## src/rtl/bnn_pkg.sv

```systemverilog
// -----------------------------------------------------------------------------
// bnn_pkg
// Shared definitions for the binary-network pooling/collector blocks:
//   - CNT_W          : width of the XNOR-popcount values from the conv stage
//   - CONV_H/CONV_W  : default conv output dimensions (26x26)
//   - THRESH_MAJ9    : majority threshold for a 3x3 (9-input) popcount
//   - pool_state_t   : collector FSM states
//   - lb_mode_t      : line-buffer write mode (load or OR-accumulate)
//   - binarize()     : unsigned, full-width threshold compare
// -----------------------------------------------------------------------------
package bnn_pkg;

  localparam int CNT_W       = 4;
  localparam int CONV_H      = 26;
  localparam int CONV_W      = 26;
  localparam int THRESH_MAJ9 = 5;

  typedef enum logic [1:0] {
    IDLE = 2'd0,
    RUN  = 2'd1,
    DONE = 2'd2
  } pool_state_t;

  typedef enum logic {
    LB_LOAD = 1'b0,
    LB_OR   = 1'b1
  } lb_mode_t;

  // Both operands are widened to 32 bits so that a threshold larger than the
  // largest popcount simply yields 0, and a threshold of 0 always yields 1.
  function automatic logic binarize(input logic [31:0] value,
                                    input logic [31:0] thresh);
    return (value >= thresh);
  endfunction

endpackage

```

## src/rtl/bpool_linebuf.sv

```systemverilog
// -----------------------------------------------------------------------------
// bpool_linebuf
// Half-width line buffer for 2x2 binary max-pooling. One bit per pooled
// column holds the OR of the pixels seen so far in the current 2x2 window.
//
// Ports:
//   clk     in   clock, rising edge
//   rst     in   asynchronous active-high reset (clears the buffer)
//   clear   in   synchronous clear of the whole buffer (frame start)
//   we      in   write enable for entry idx
//   idx     in   pooled column index (c/2)
//   mode    in   LB_LOAD: entry <= din ; LB_OR: entry <= entry | din
//   din     in   binarized pixel
//   rd_bit  out  current value of entry idx (combinational read)
// -----------------------------------------------------------------------------
module bpool_linebuf
  import bnn_pkg::*;
#(
  parameter  int P_W   = 13,
  localparam int IDX_W = (P_W > 1) ? $clog2(P_W) : 1
) (
  input  logic             clk,
  input  logic             rst,
  input  logic             clear,
  input  logic             we,
  input  logic [IDX_W-1:0] idx,
  input  lb_mode_t         mode,
  input  logic             din,
  output logic             rd_bit
);

  logic [P_W-1:0] lb;

  // NOTE: this buffer is only P_W flops, so it is reset along with the rest
  // of the state; a large RAM-style array would be cleared by logic instead.
  // NOTE: sequential state is written with non-blocking assignments only, so
  // every flop samples pre-edge values regardless of block ordering.
  always_ff @(posedge clk or posedge rst) begin
    if (rst) begin
      lb <= '0;
    end else if (clear) begin
      lb <= '0;
    end else if (we) begin
      lb[idx] <= (mode == LB_LOAD) ? din : (lb[idx] | din);
    end
  end

  assign rd_bit = lb[idx];

endmodule

```

## src/rtl/bact_pool_collector.sv

```systemverilog
// -----------------------------------------------------------------------------
// bact_pool_collector
// Consumes the raster-order stream of popcount results from the binary conv
// stage, re-binarizes each against THRESH and 2x2 max-pools (OR) the binary
// values into a registered P_H x P_W feature map. A one-cycle done pulse
// marks the end of each frame.
//
// Ports:
//   clk       in   clock, rising edge
//   rst       in   asynchronous active-high reset; aborts any frame
//   start     in   begins a frame when IDLE (ignored in RUN/DONE)
//   in_valid  in   popcount beat valid
//   in_ready  out  high in RUN (decoded from state register)
//   in_data   in   popcount, unsigned, CNT_W bits
//   layer_o   out  pooled binary map [P_H-1:0][P_W-1:0], registered
//   busy      out  high in RUN
//   done      out  high for the single DONE cycle
// -----------------------------------------------------------------------------
module bact_pool_collector
  import bnn_pkg::*;
#(
  parameter  int          IN_H   = bnn_pkg::CONV_H,
  parameter  int          IN_W   = bnn_pkg::CONV_W,
  parameter  int          CNT_W  = bnn_pkg::CNT_W,
  parameter  int unsigned THRESH = bnn_pkg::THRESH_MAJ9,
  localparam int          P_H    = IN_H / 2,
  localparam int          P_W    = IN_W / 2
) (
  input  logic                      clk,
  input  logic                      rst,
  input  logic                      start,
  input  logic                      in_valid,
  output logic                      in_ready,
  input  logic [CNT_W-1:0]          in_data,
  output logic [P_H-1:0][P_W-1:0]   layer_o,
  output logic                      busy,
  output logic                      done
);

  localparam int RW   = (IN_H > 1) ? $clog2(IN_H) : 1;
  localparam int CW   = (IN_W > 1) ? $clog2(IN_W) : 1;
  localparam int PR_W = (P_H > 1) ? $clog2(P_H) : 1;
  localparam int PC_W = (P_W > 1) ? $clog2(P_W) : 1;

  localparam logic [RW-1:0] R_LAST = RW'(IN_H - 1);
  localparam logic [CW-1:0] C_LAST = CW'(IN_W - 1);

  pool_state_t state;
  logic [RW-1:0] r;
  logic [CW-1:0] c;

  logic            accept;
  logic            pix_bit;
  logic [PR_W-1:0] prow;
  logic [PC_W-1:0] pcol;
  logic            lb_clear;
  logic            lb_we;
  lb_mode_t        lb_mode;
  logic            lb_rd;

  // Handshake outputs depend on the state register only.
  assign in_ready = (state == RUN);
  assign busy     = (state == RUN);
  assign done     = (state == DONE);

  assign accept  = in_valid && in_ready;
  assign pix_bit = binarize(32'(in_data), 32'(THRESH));
  assign prow    = PR_W'(r >> 1);
  assign pcol    = PC_W'(c >> 1);

  // Line-buffer control. The top-left pixel of a window loads its entry,
  // the top-right and bottom-left pixels OR into it, and the bottom-right
  // pixel bypasses the buffer straight into layer_o.
  // NOTE: every combinationally driven signal gets a default first so no
  // path through the block can leave it unassigned and infer a latch.
  always_comb begin
    lb_clear = 1'b0;
    lb_we    = 1'b0;
    lb_mode  = LB_OR;
    if (state == IDLE && start) begin
      lb_clear = 1'b1;
    end
    if (accept && !(r[0] && c[0])) begin
      lb_we = 1'b1;
    end
    if (!r[0] && !c[0]) begin
      lb_mode = LB_LOAD;
    end
  end

  bpool_linebuf #(
    .P_W (P_W)
  ) u_linebuf (
    .clk    (clk),
    .rst    (rst),
    .clear  (lb_clear),
    .we     (lb_we),
    .idx    (pcol),
    .mode   (lb_mode),
    .din    (pix_bit),
    .rd_bit (lb_rd)
  );

  always_ff @(posedge clk or posedge rst) begin
    if (rst) begin
      state   <= IDLE;
      r       <= '0;
      c       <= '0;
      layer_o <= '0;
    end else begin
      case (state)
        IDLE: begin
          if (start) begin
            r       <= '0;
            c       <= '0;
            layer_o <= '0;
            state   <= RUN;
          end
        end

        RUN: begin
          if (accept) begin
            if (r[0] && c[0]) begin
              layer_o[prow][pcol] <= lb_rd | pix_bit;
            end
            if (c == C_LAST) begin
              c <= '0;
              if (r == R_LAST) begin
                r     <= '0;
                state <= DONE;
              end else begin
                r <= r + 1'b1;
              end
            end else begin
              c <= c + 1'b1;
            end
          end
        end

        DONE: begin
          state <= IDLE;
        end

        default: begin
          state <= IDLE;
        end
      endcase
    end
  end

endmodule

```

## config.mk

```make
export PLATFORM = asap7
export DESIGN_NAME = bact_pool_collector
export DESIGN_NICKNAME = d
export VERILOG_FILES = /design/src/rtl/bnn_pkg.sv /design/src/rtl/bpool_linebuf.sv /design/src/rtl/bact_pool_collector.sv
export SDC_FILE = /design/constraint.sdc
export NUM_CORES = 1
export LEC_CHECK = 0
export ABC_AREA = 1
export BUFFER_PORTS_ARGS = -buffer_cell BUFx3_ASAP7_75t_R
export CAP_MARGIN = 30
export CORE_ASPECT_RATIO = 1.75
export CORE_MARGIN = 1.5
export CORE_UTILIZATION = 35
export CORNER = TC
export DETAILED_ROUTE_END_ITERATION = 10
export PLACE_DENSITY = 0.67
export REMOVE_ABC_BUFFERS = 1
export SETUP_SLACK_MARGIN = 10.0
export SYNTH_ARGS = -nofsm -noshare
export SYNTH_HDL_FRONTEND = slang
export SYNTH_SLANG_ARGS = --single-unit
export TNS_END_PERCENT = 50
```

## constraint.sdc

```tcl
# times in ps, capacitances in fF
create_clock -name clk -period 780 [get_ports clk]
set_input_delay 156 -clock clk [delete_from_list [all_inputs] [get_ports clk]]
set_output_delay 156 -clock clk [all_outputs]
set_load 5 [all_outputs]
```

==> summary.txt, run 1 <==
STA
  • Hold Slack: roughly 65 ps
  • Max Slew Vio Count: 0
  • Final Hold Viols: 0
  • Period utilization: approximately 66%
  • RSZ-0062 raised after global routing: false
  • Final setup fails: 0
  • Clock skew: a little under 9 ps
  • Maximum clock rate: 1.93 GHz
  • Min Tclk post-route: roughly 520 ps
  • Slew HR: roughly an eighth
  • Worst slew pin tran: between 200 and 300 ps

Synth
  • Average size of a mapped cell: roughly 0.13 sq um
  • Count leader, synth: INVx1
  • Yosys cell types: 25
  • Cell taking the most area after synthesis: DFFASRHQNx1
  • Async SR Flop Fraction: between 90% and 100%
  • Cell Area, Synth: approximately 180 sq um
  • Synth top area cells: DFFASRHQNx1 41%, OAI21x1 14%, AOI21x1 7.5%, AO21x1 6.7%, OR3x1 6.3%
  • #FFs+latches synth: about 190
  • Synth Flop Type: DFFASRHQNx1
  • Synth top cells by count: 239 x INVx1, 219 x OAI21x1, 194 x DFFASRHQNx1
  • YS warnings: 1
  • Mapped Cells: around 1400
  • Sequential share of the synthesized area: 40.8%
  • Synth top area share: 40.8%

Placed design
  • Port buffer count: 179
  • GP Congestion: between 0.5 and 0.6
  • HPWL Detailed: between 3 and 4 mm
  • # placed instances: 1899

Floorplan
  • Site Rows: 110
  • Die width: ~20 um
  • Die Ht: 33.0 um
  • Starting Density: between 30% and 40%
  • Core Area: ~510 sq um
  • Top Ports: 180
  • Die area: about 670 sq um

CTS
  • Clk buf depth: 2
  • Sink Count: between 150 and 200
  • Clock transition at path regs: approximately 19 ps
  • Post-CTS Setup Inserts: 0
  • CTS hold repair buffers: 0
  • CTS H-tree lvls: 4
  • CTS tree: built
  • Clock Tree Root: BUFx8
  • Post-cts resize count: 0
  • Clock Latency Late Sink: 83 ps
  • Inserted Clock Buffers: 17

Layout
  • Antenna diodes: 0
  • Area Overhead vs Synth: 16.9%
  • Proportion of layout cells with a drive suffix above 1: about a fifth
  • # nets final: 1706
  • Layout Cells excl Fill: just under 2000

Routing
  • Detailed-route via count: about 14000
  • Router iterations before antenna repair: 6
  • Starting DRT DRC Count: approximately 320
  • Routed WL: just under 5 mm
  • Vias per inst: 7.08
  • # DRC: 0
  • Number of antenna-violating nets in the routed design: 0
  • Drt wl/cell: 2.50 um

Run status
  • Status: completed

Flow run
  • Maxcap violations: 0

Critical path
  • Startpoint Class: register
  • Arrival @ worst endpoint: 588 ps
  • WP data required: 850 ps
  • Crit end category: register
  • Worst-path fanout max: 77
  • Crit Path Class: register to register

Global route
  • Largest net degree at the start of global routing: around 120
  • Vias in the first global route: about 12000
  • First-pass GRT wire length: between 7 and 8 mm
  • GR Util All Layers: about 8.7%
  • Global route total overflow: 0

Pwr
  • Max VDD drop: 0.00293 V
  • Leak: between 150 and 200 nW
  • Power density over the cells: between 6000 and 7000 nW/um^2

Worst hold path
  • Type of the worst min-delay path: register to register
## report_power, final
part	internal, mW	switching [mW]
clock	0.166	0.135
combinational	0.221	0.458
sequential	0.292	0.0545
## final timing paths
check / to / slack [ps] / cells past startpoint / from
worst min-delay path: layer_o[162]$_DFFE_PP0P_ / 65 / 3 / layer_o[162]$_DFFE_PP0P_
worst min register to register: layer_o[162]$_DFFE_PP0P_ / 65 / 3 / layer_o[162]$_DFFE_PP0P_
worst max register to register: layer_o[78]$_DFFE_PP0P_ / 262 / 7 / c[1]$_DFFE_PP0P_
min in group asynchronous: layer_o[157]$_DFFE_PP0P_ / 91 / 2 / rst
worst max-delay path: layer_o[78]$_DFFE_PP0P_ / 262 / 7 / c[1]$_DFFE_PP0P_
max in group asynchronous: u_linebuf.lb[11]$_DFFE_PP0P_ / 504 / 3 / rst
## cell families after synthesis
| logic type | synth area share [%] |
|---|---|
| compound gates | 30.5 |
| xor+xnor | 0.178 |
| buf+inv | 11.5 |
| simple gates | 17.0 |
| other cells | 0.0243 |
| flops | 40.8 |
## layout make-up
class / instances / area [sq um]
fillers: 2535 / 298
multi-input cells: 856 / 85.9
flip-flops and latches: 194 / 73.5
repair buffers: 193 / 17.9
inverters: 242 / 10.7
tie cells: 194 / 8.49
well taps: 220 / 6.42
clock buffers: 21 / 5.83
clock inverters: 11 / 1.79
## state kept, by name, summed over array words and instances, names as in the netlist
| name | flops |
|---|---|
| u_linebuf.lb | 13 |
| state | 2 |
| layer_o | 169 |
| r | 5 |
| c | 5 |
## metal layers
metal	part of all wire, %	routed length (um)	up-vias	global-route usage (%)
M7	0	0	-	0
M6	0	0	0	0
M5	1.8	89	0	1.59
M4	9.8	473	92	2.45
M3	52	2500	924	18.6
M2	37	1770	7734	19.5
M1	-	-	4917	-
## through the flow
step | setup TNS, ps | setup slack (ps) | utilization (%) | total power, mW | instance area (sq um)
4_1_cts | 0 | 256 | 41.4 | 1.33 | 211
2_1_floorplan | -79328 | -654 | - | 0.849 | 179
3_5_place_dp | 0 | 252 | 39.9 | 1.03 | 203
3_3_place_gp | 0 | 265 | 39.8 | 1.02 | 203
5_1_grt | 0 | 232 | 41.4 | 1.37 | 211
6_report | 0 | 262 | 41.4 | 1.33 | 211
## cell usage in the layout, fill, tap and decap left out, types with 4 or more instances in the layout
cell type / instances
INVx1: 238
OAI21x1: 219
DFFASRHQNx1: 194
TIEHIx1: 194
BUFx3: 187
AO21x1: 137
OR3x1: 130
AOI21x1: 116
AND2x2: 88
NAND2x1: 76
NOR2x1: 34
OA21x2: 31
BUFx16f: 16
AND3x1: 6
OR2x2: 4
AOI22x1: 4
## critical path, stage by stage, from the launching register on
cell	delay [ps]
DFFASRHQNx1	119
NAND2x2	47
NOR2x1	74
AOI21x1	31
OAI21x1	22
OAI21x1	73
BUFx24	59
OAI21x1	22
Power figures use the tool's default switching activity.
==> run 2: changes to the inputs <==
PLACE_DENSITY = 0.69   (was 0.67)
clock period = 445 ps   (was 780 ps; I/O delays follow)
==> summary.txt, run 2 (same netlist as run 1, synthesis figures left out) <==
STA
  • RSZ-0062 raised after global routing: false
  • Hold Slack: 22.0 ps (-42.9 ps)
  • Setup ws final: -9.12 ps (-271 ps)
  • Maximum clock rate: 2.20 GHz (+14%)
  • Min Tclk post-route: 454 ps (-64.3 ps)
  • Worst slew pin tran: 363 ps (+80.4 ps)
  • Clock skew: 7.41 ps (-1.40 ps)
  • Slew HR: -13.3% (-25 points)
  • Final setup fails: 16 (+16)
  • Final Hold Viols: 0 (unchanged)
  • Period utilization: 102% (+36 points)
  • Max Slew Vio Count: 55 (+55)

Pwr
  • Net Switching: 1.13 mW (+75%)
  • Clock share of power: 22.8% (about the same)
  • Leak: 178 nW (+2.1%)
  • Sw frac: 48.2% (-0.62 points)
  • Sequential power share: 25.6% (-0.5 points)
  • Max VDD drop: 0.00724 V (+150%)
  • Cell internal pwr: 1.22 mW (+79%)
  • Gate power share: 51.6% (+0.4 points)
  • Power density over the cells: 11000 nW/um^2 (+75%)

Routing
  • Vias per inst: 7.13 (+0.73%)
  • Routed WL: 4.90 mm (+1.3%)
  • Starting DRT DRC Count: 363 (+12%)
  • # DRC: 0 (unchanged)
  • WL M3: 2.53 mm (+1.3%)
  • Drt wl/cell: 2.51 um (+0.23%)
  • M4 Wirelength: 547 um (+16%)
  • Number of antenna-violating nets in the routed design: 0 (unchanged)
  • Detailed-route via count: 13917 (+1.8%)
  • Router iterations before antenna repair: 4 (-2)
  • M2 WL: 1.71 mm (-3.4%)

CTS
  • Inserted Clock Buffers: 17 (unchanged)
  • Clk buf depth: 2 (unchanged)
  • CTS hold repair buffers: 0 (unchanged)
  • Post-cts resize count: 0 (unchanged)
  • CTS H-tree lvls: 4 (unchanged)
  • CTS tree: built
  • Clock transition at path regs: 16 ps (-3 ps)
  • Sink Count: 194 (unchanged)
  • Clock Latency Late Sink: 82 ps (about the same)
  • Post-CTS Setup Inserts: 0 (unchanged)
  • Clock Tree Root: BUFx8

Critical path
  • Crit end category: register
  • Worst-path fanout max: 101 (+31%)
  • Arrival @ worst endpoint: 507 ps (-81 ps)
  • WP data required: 498 ps (-352 ps)
  • Crit Path Class: register to register
  • Startpoint Class: register

Floorplan
  • Die Ht: 33.0 um (unchanged)
  • Top Ports: 180 (unchanged)
  • Core Area: 508 sq um (unchanged)
  • Site Rows: 110 (unchanged)
  • Starting Density: 35.4% (unchanged)
  • Die area: 665 sq um (unchanged)
  • Die width: 20.2 um (unchanged)

Layout
  • Most frequent cells in the layout: 238 x INVx1, 219 x OAI21x1, 205 x BUFx3
  • Final core occ: 41.9% (+0.43 points)
  • Antenna diodes: 0 (unchanged)
  • Max reg flops: 169 (unchanged)
  • # nets final: 1727 (+1.2%)
  • Top Registers: layer_o (169), u_linebuf.lb (13)
  • Leading cell type in the layout, fill and taps excluded: INVx1
  • Proportion of layout cells with a drive suffix above 1: 21.9% (+0.96 points)
  • Area Overhead vs Synth: 18.1%
  • Top reg by flops: layer_o

Global route
  • GR Util All Layers: 8.75% (+0.057 points)
  • First-pass GRT wire length: 7.29 mm (+0.22%)
  • GR Util M2: 19.3% (-0.17 points)
  • Vias in the first global route: 12460 (+2.6%)
  • Global route total overflow: 0 (unchanged)
  • GR Util M3: 18.8% (+0.16 points)
  • GR Util M4: 2.50% (+0.052 points)
  • Layer with the highest usage: M2
  • Largest net degree at the start of global routing: 102 (-11%)

Placed design
  • HPWL Detailed: 3.35 mm (+2.2%)
  • Port buffer count: 179 (unchanged)
  • GP Congestion: 0.560 (+1.4%)

Run status
  • Status: finished with violations
  • Failing checks: slew limit, setup timing

Worst hold path
  • Type of the worst min-delay path: input pin to asynchronous set/reset pin

Flow run
  • Maxcap violations: 0 (unchanged)
-- run 2: power by group through the flow --
stage               Combinational, mW  Clock [mW]  Sequential (mW)
floorplan                       0.857           0            0.584
global placement                 1.20           0            0.607
detailed placement               1.21           0            0.609
CTS                              1.21       0.538            0.601
global route                     1.26       0.553            0.608
finish                           1.21       0.535            0.603
-- run 2: area by class of cell --
cell class	count	area [sq um]
Clock buffer	22	6.11
Inverter	242	10.7
Timing Repair Buffer	214	19.7
Tie cell	194	8.49
Clock inverter	10	1.92
Fill cell	2557	296
Tap cell	220	6.42
Sequential cell	194	73.5
Multi-Input combinational cell	856	85.9
-- run 2: worst paths after layout --
kind                            slack, ps                       end  depth (start not counted)        startpoint
worst max-delay path                   -9  layer_o[157]$_DFFE_PP0P_                          6  r[0]$_DFFE_PP0P_
max in group asynchronous             296   layer_o[90]$_DFFE_PP0P_                          3               rst
min in group clk                       50      state[1]$_DFFE_PP0P_                          4          in_valid
worst min register to register         64          c[3]$_DFFE_PP0P_                          1  c[3]$_DFFE_PP0P_
worst max register to register         -9  layer_o[157]$_DFFE_PP0P_                          6  r[0]$_DFFE_PP0P_
worst min-delay path                   22   layer_o[17]$_DFFE_PP0P_                          2               rst
-- run 2: per-stage QoR --
stage,setup TNS [ps],power [mW],worst slack [ps],cells,instance area (sq um)
floorplan,-164399,1.44,-948,1486,179
global placement,0,1.80,72.0,1920,205
detailed placement,0,1.82,67.4,1920,205
CTS,0,2.35,24.5,1952,213
global route,0,2.42,11.1,1952,213
finish,-70.8,2.35,-9.12,1952,213
-- run 2: critical path, cell delays in order, from the launching register on --
cell and delay [ps]:
DFFASRHQNx1 83, NOR2x1 28, NOR2x1 28, AO21x2 44, BUFx10 35, OR3x1 79, OAI21x1 15
-- run 2: per-layer routing --
layer  up-vias  part of all wire [%]
M1        4959                     -
M2        7872                    35
M3         993                    52
M4          93                    11
M5           0                   2.2
M6           0                     0
M7           -                     0
==> run 3: changes to the inputs <==
CTS_BUF_LIST = BUFx16f_ASAP7_75t_R   (was unset)
==> summary.txt, run 3 (same netlist as run 1, synthesis figures left out) <==
Placed design
  • Dpl cell area: 205 sq um (unchanged)
  • GP Congestion: 0.560 (unchanged)
  • Port buffer count: 179 (unchanged)
  • HPWL Detailed: 3.35 mm (unchanged)

Routing
  • WL M3: 2.52 mm (-0.43%)
  • Number of antenna-violating nets in the routed design: 0 (unchanged)
  • # DRC: 0 (unchanged)
  • Routed WL: 4.89 mm (-0.10%)
  • M4 Wirelength: 560 um (+2.4%)
  • Router iterations before antenna repair: 4 (unchanged)
  • Starting DRT DRC Count: 312 (-14%)
  • Vias per inst: 7.08 (-0.70%)
  • Detailed-route via count: 13827 (-0.65%)
  • Drt wl/cell: 2.50 um (-0.15%)
  • M2 WL: 1.70 mm (-0.64%)

Layout
  • Fin area: 213 sq um (about the same)
  • Antenna diodes: 0 (unchanged)
  • Proportion of layout cells with a drive suffix above 1: 21.9% (about the same)
  • # nets final: 1728 (+0.058%)
  • Area Overhead vs Synth: 18.1% (about the same)
  • Top Registers: layer_o (169), u_linebuf.lb (13)
  • Leading cell type in the layout, fill and taps excluded: INVx1
  • Most frequent cells in the layout: 239 x INVx1, 219 x OAI21x1, 205 x BUFx3
  • Max reg flops: 169 (unchanged)
  • Top reg by flops: layer_o
  • Final core occ: 41.9% (about the same)

CTS
  • Clock Latency Late Sink: 63 ps (-19 ps)
  • CTS H-tree lvls: 4 (unchanged)
  • Clock transition at path regs: 15 ps (about the same)
  • Inserted Clock Buffers: 17 (unchanged)
  • CTS tree: built
  • Clock Tree Root: BUFx16f
  • CTS hold repair buffers: 0 (unchanged)
  • Clk buf depth: 2 (unchanged)
  • Sink Count: 194 (unchanged)
  • Post-CTS Setup Inserts: 0 (unchanged)
  • Post-cts resize count: 0 (unchanged)

STA
  • Worst slew pin tran: 260 ps (-102 ps)
  • Final setup fails: 0 (-16)
  • Max Slew Vio Count: 0 (-100%)
  • Maximum clock rate: 2.33 GHz (+5.9%)
  • Period utilization: 96.4% (-5.7 points)
  • Clock skew: 6.10 ps (-1.30 ps)
  • Min Tclk post-route: 429 ps (-25.2 ps)
  • Final Hold Viols: 0 (unchanged)
  • Hold Slack: 39.9 ps (+17.9 ps)
  • Slew HR: 18.7% (+32 points)
  • RSZ-0062 raised after global routing: false
  • Setup_tns: 0 ps (+70.8 ps)

Critical path
  • Crit end category: register
  • Arrival @ worst endpoint: 462 ps (-45 ps)
  • Worst reg-to-reg path cell count: 7 (+1)
  • Startpoint Class: register
  • Crit Path Class: register to register
  • R2R Path End: layer_o[152]$_DFFE_PP0P_
  • Worst-path fanout max: 71 (-30%)
  • WP data required: 478 ps (-20 ps)
  • Worst R2R Start: c[2]$_DFFE_PP0P_
  • R2r setup slk: 16 ps (+25 ps)

Flow run
  • Maxcap violations: 0 (unchanged)

Global route
  • Largest net degree at the start of global routing: 102 (unchanged)
  • GR Util All Layers: 8.75% (about the same)
  • Global route total overflow: 0 (unchanged)
  • First-pass GRT wire length: 7.29 mm (unchanged)
  • Vias in the first global route: 12485 (+0.20%)

Pwr
  • Leak: 179 nW (+0.39%)
  • Max VDD drop: 0.00724 V (about the same)
  • Power density over the cells: 11000 nW/um^2 (-0.74%)

Floorplan
  • Die area: 665 sq um (unchanged)
  • Die Ht: 33.0 um (unchanged)
  • Die width: 20.2 um (unchanged)
  • Starting Density: 35.4% (unchanged)
  • Site Rows: 110 (unchanged)
  • Core Area: 508 sq um (unchanged)
  • Top Ports: 180 (unchanged)

Run status
  • Status: completed

Worst hold path
  • Type of the worst min-delay path: input pin to asynchronous set/reset pin
-- run 3: cell count changes in the layout (fill, tap and decap cells not counted) --
| cell | change |
|---|---|
| INVx2 | +4 |
| INVx1 | +1 |
| BUFx8 | -4 |
| BUFx24 | +1 |
| BUFx10 | -1 |
| BUFx2 | -1 |
| BUFx16f | +1 |
-- run 3: cell type report --
class,instances,area (sq um)
tie,194,8.49
inverter,242,10.7
multi-input combinational,856,85.9
sequential,194,73.5
clock inverter,15,2.20
timing repair buffer,215,20.1
clock buffer,17,5.45
fill,2563,296
tap,220,6.42
-- run 3: how the worst max path moves through the flow --
stage / from / end / slack [ps] / cells after the start
after floorplan: state[0]$_DFFE_PP0P_ / layer_o[65]$_DFFE_PP0P_ / -948 / 7
after global placement: c[2]$_DFFE_PP0P_ / layer_o[79]$_DFFE_PP0P_ / 72 / 8
after detailed placement: c[2]$_DFFE_PP0P_ / layer_o[79]$_DFFE_PP0P_ / 67 / 8
after CTS: state[1]$_DFFE_PP0P_ / in_ready / 40 / 4
after global routing: c[2]$_DFFE_PP0P_ / layer_o[127]$_DFFE_PP0P_ / 11 / 7
final: c[2]$_DFFE_PP0P_ / layer_o[152]$_DFFE_PP0P_ / 16 / 7
-- run 3: worst max-delay path, cell delays in order (launching register included) --
cell,delay [ps]
DFFASRHQNx1,97
NAND2x2,26
NOR2x1,56
AOI21x1,22
OAI21x1,16
OAI21x1,25
BUFx10,46
OAI21x1,35
-- run 3: metrics by stage --
stage	std cells	setup slack (ps)	power [mW]
2_1_floorplan	1486	-948	1.44
3_3_place_gp	1920	72.0	1.80
3_5_place_dp	1920	67.4	1.82
4_1_cts	1952	40.4	2.32
5_1_grt	1953	11.1	2.41
6_report	1953	16.1	2.33
-- run 3: metal layers --
layer	global-route usage, %	part of all wire, %	up-vias
M1	-	-	4961
M2	19.3	35	7769
M3	18.8	52	1002
M4	2.52	11	95
M5	1.88	2.2	0
M6	0	0	0
M7	0	0	-
-- run 3: power by group --
part,internal (mW),switching (mW)
sequential,0.513,0.0900
combinational,0.407,0.811
clock,0.278,0.233
total,1.20,1.13
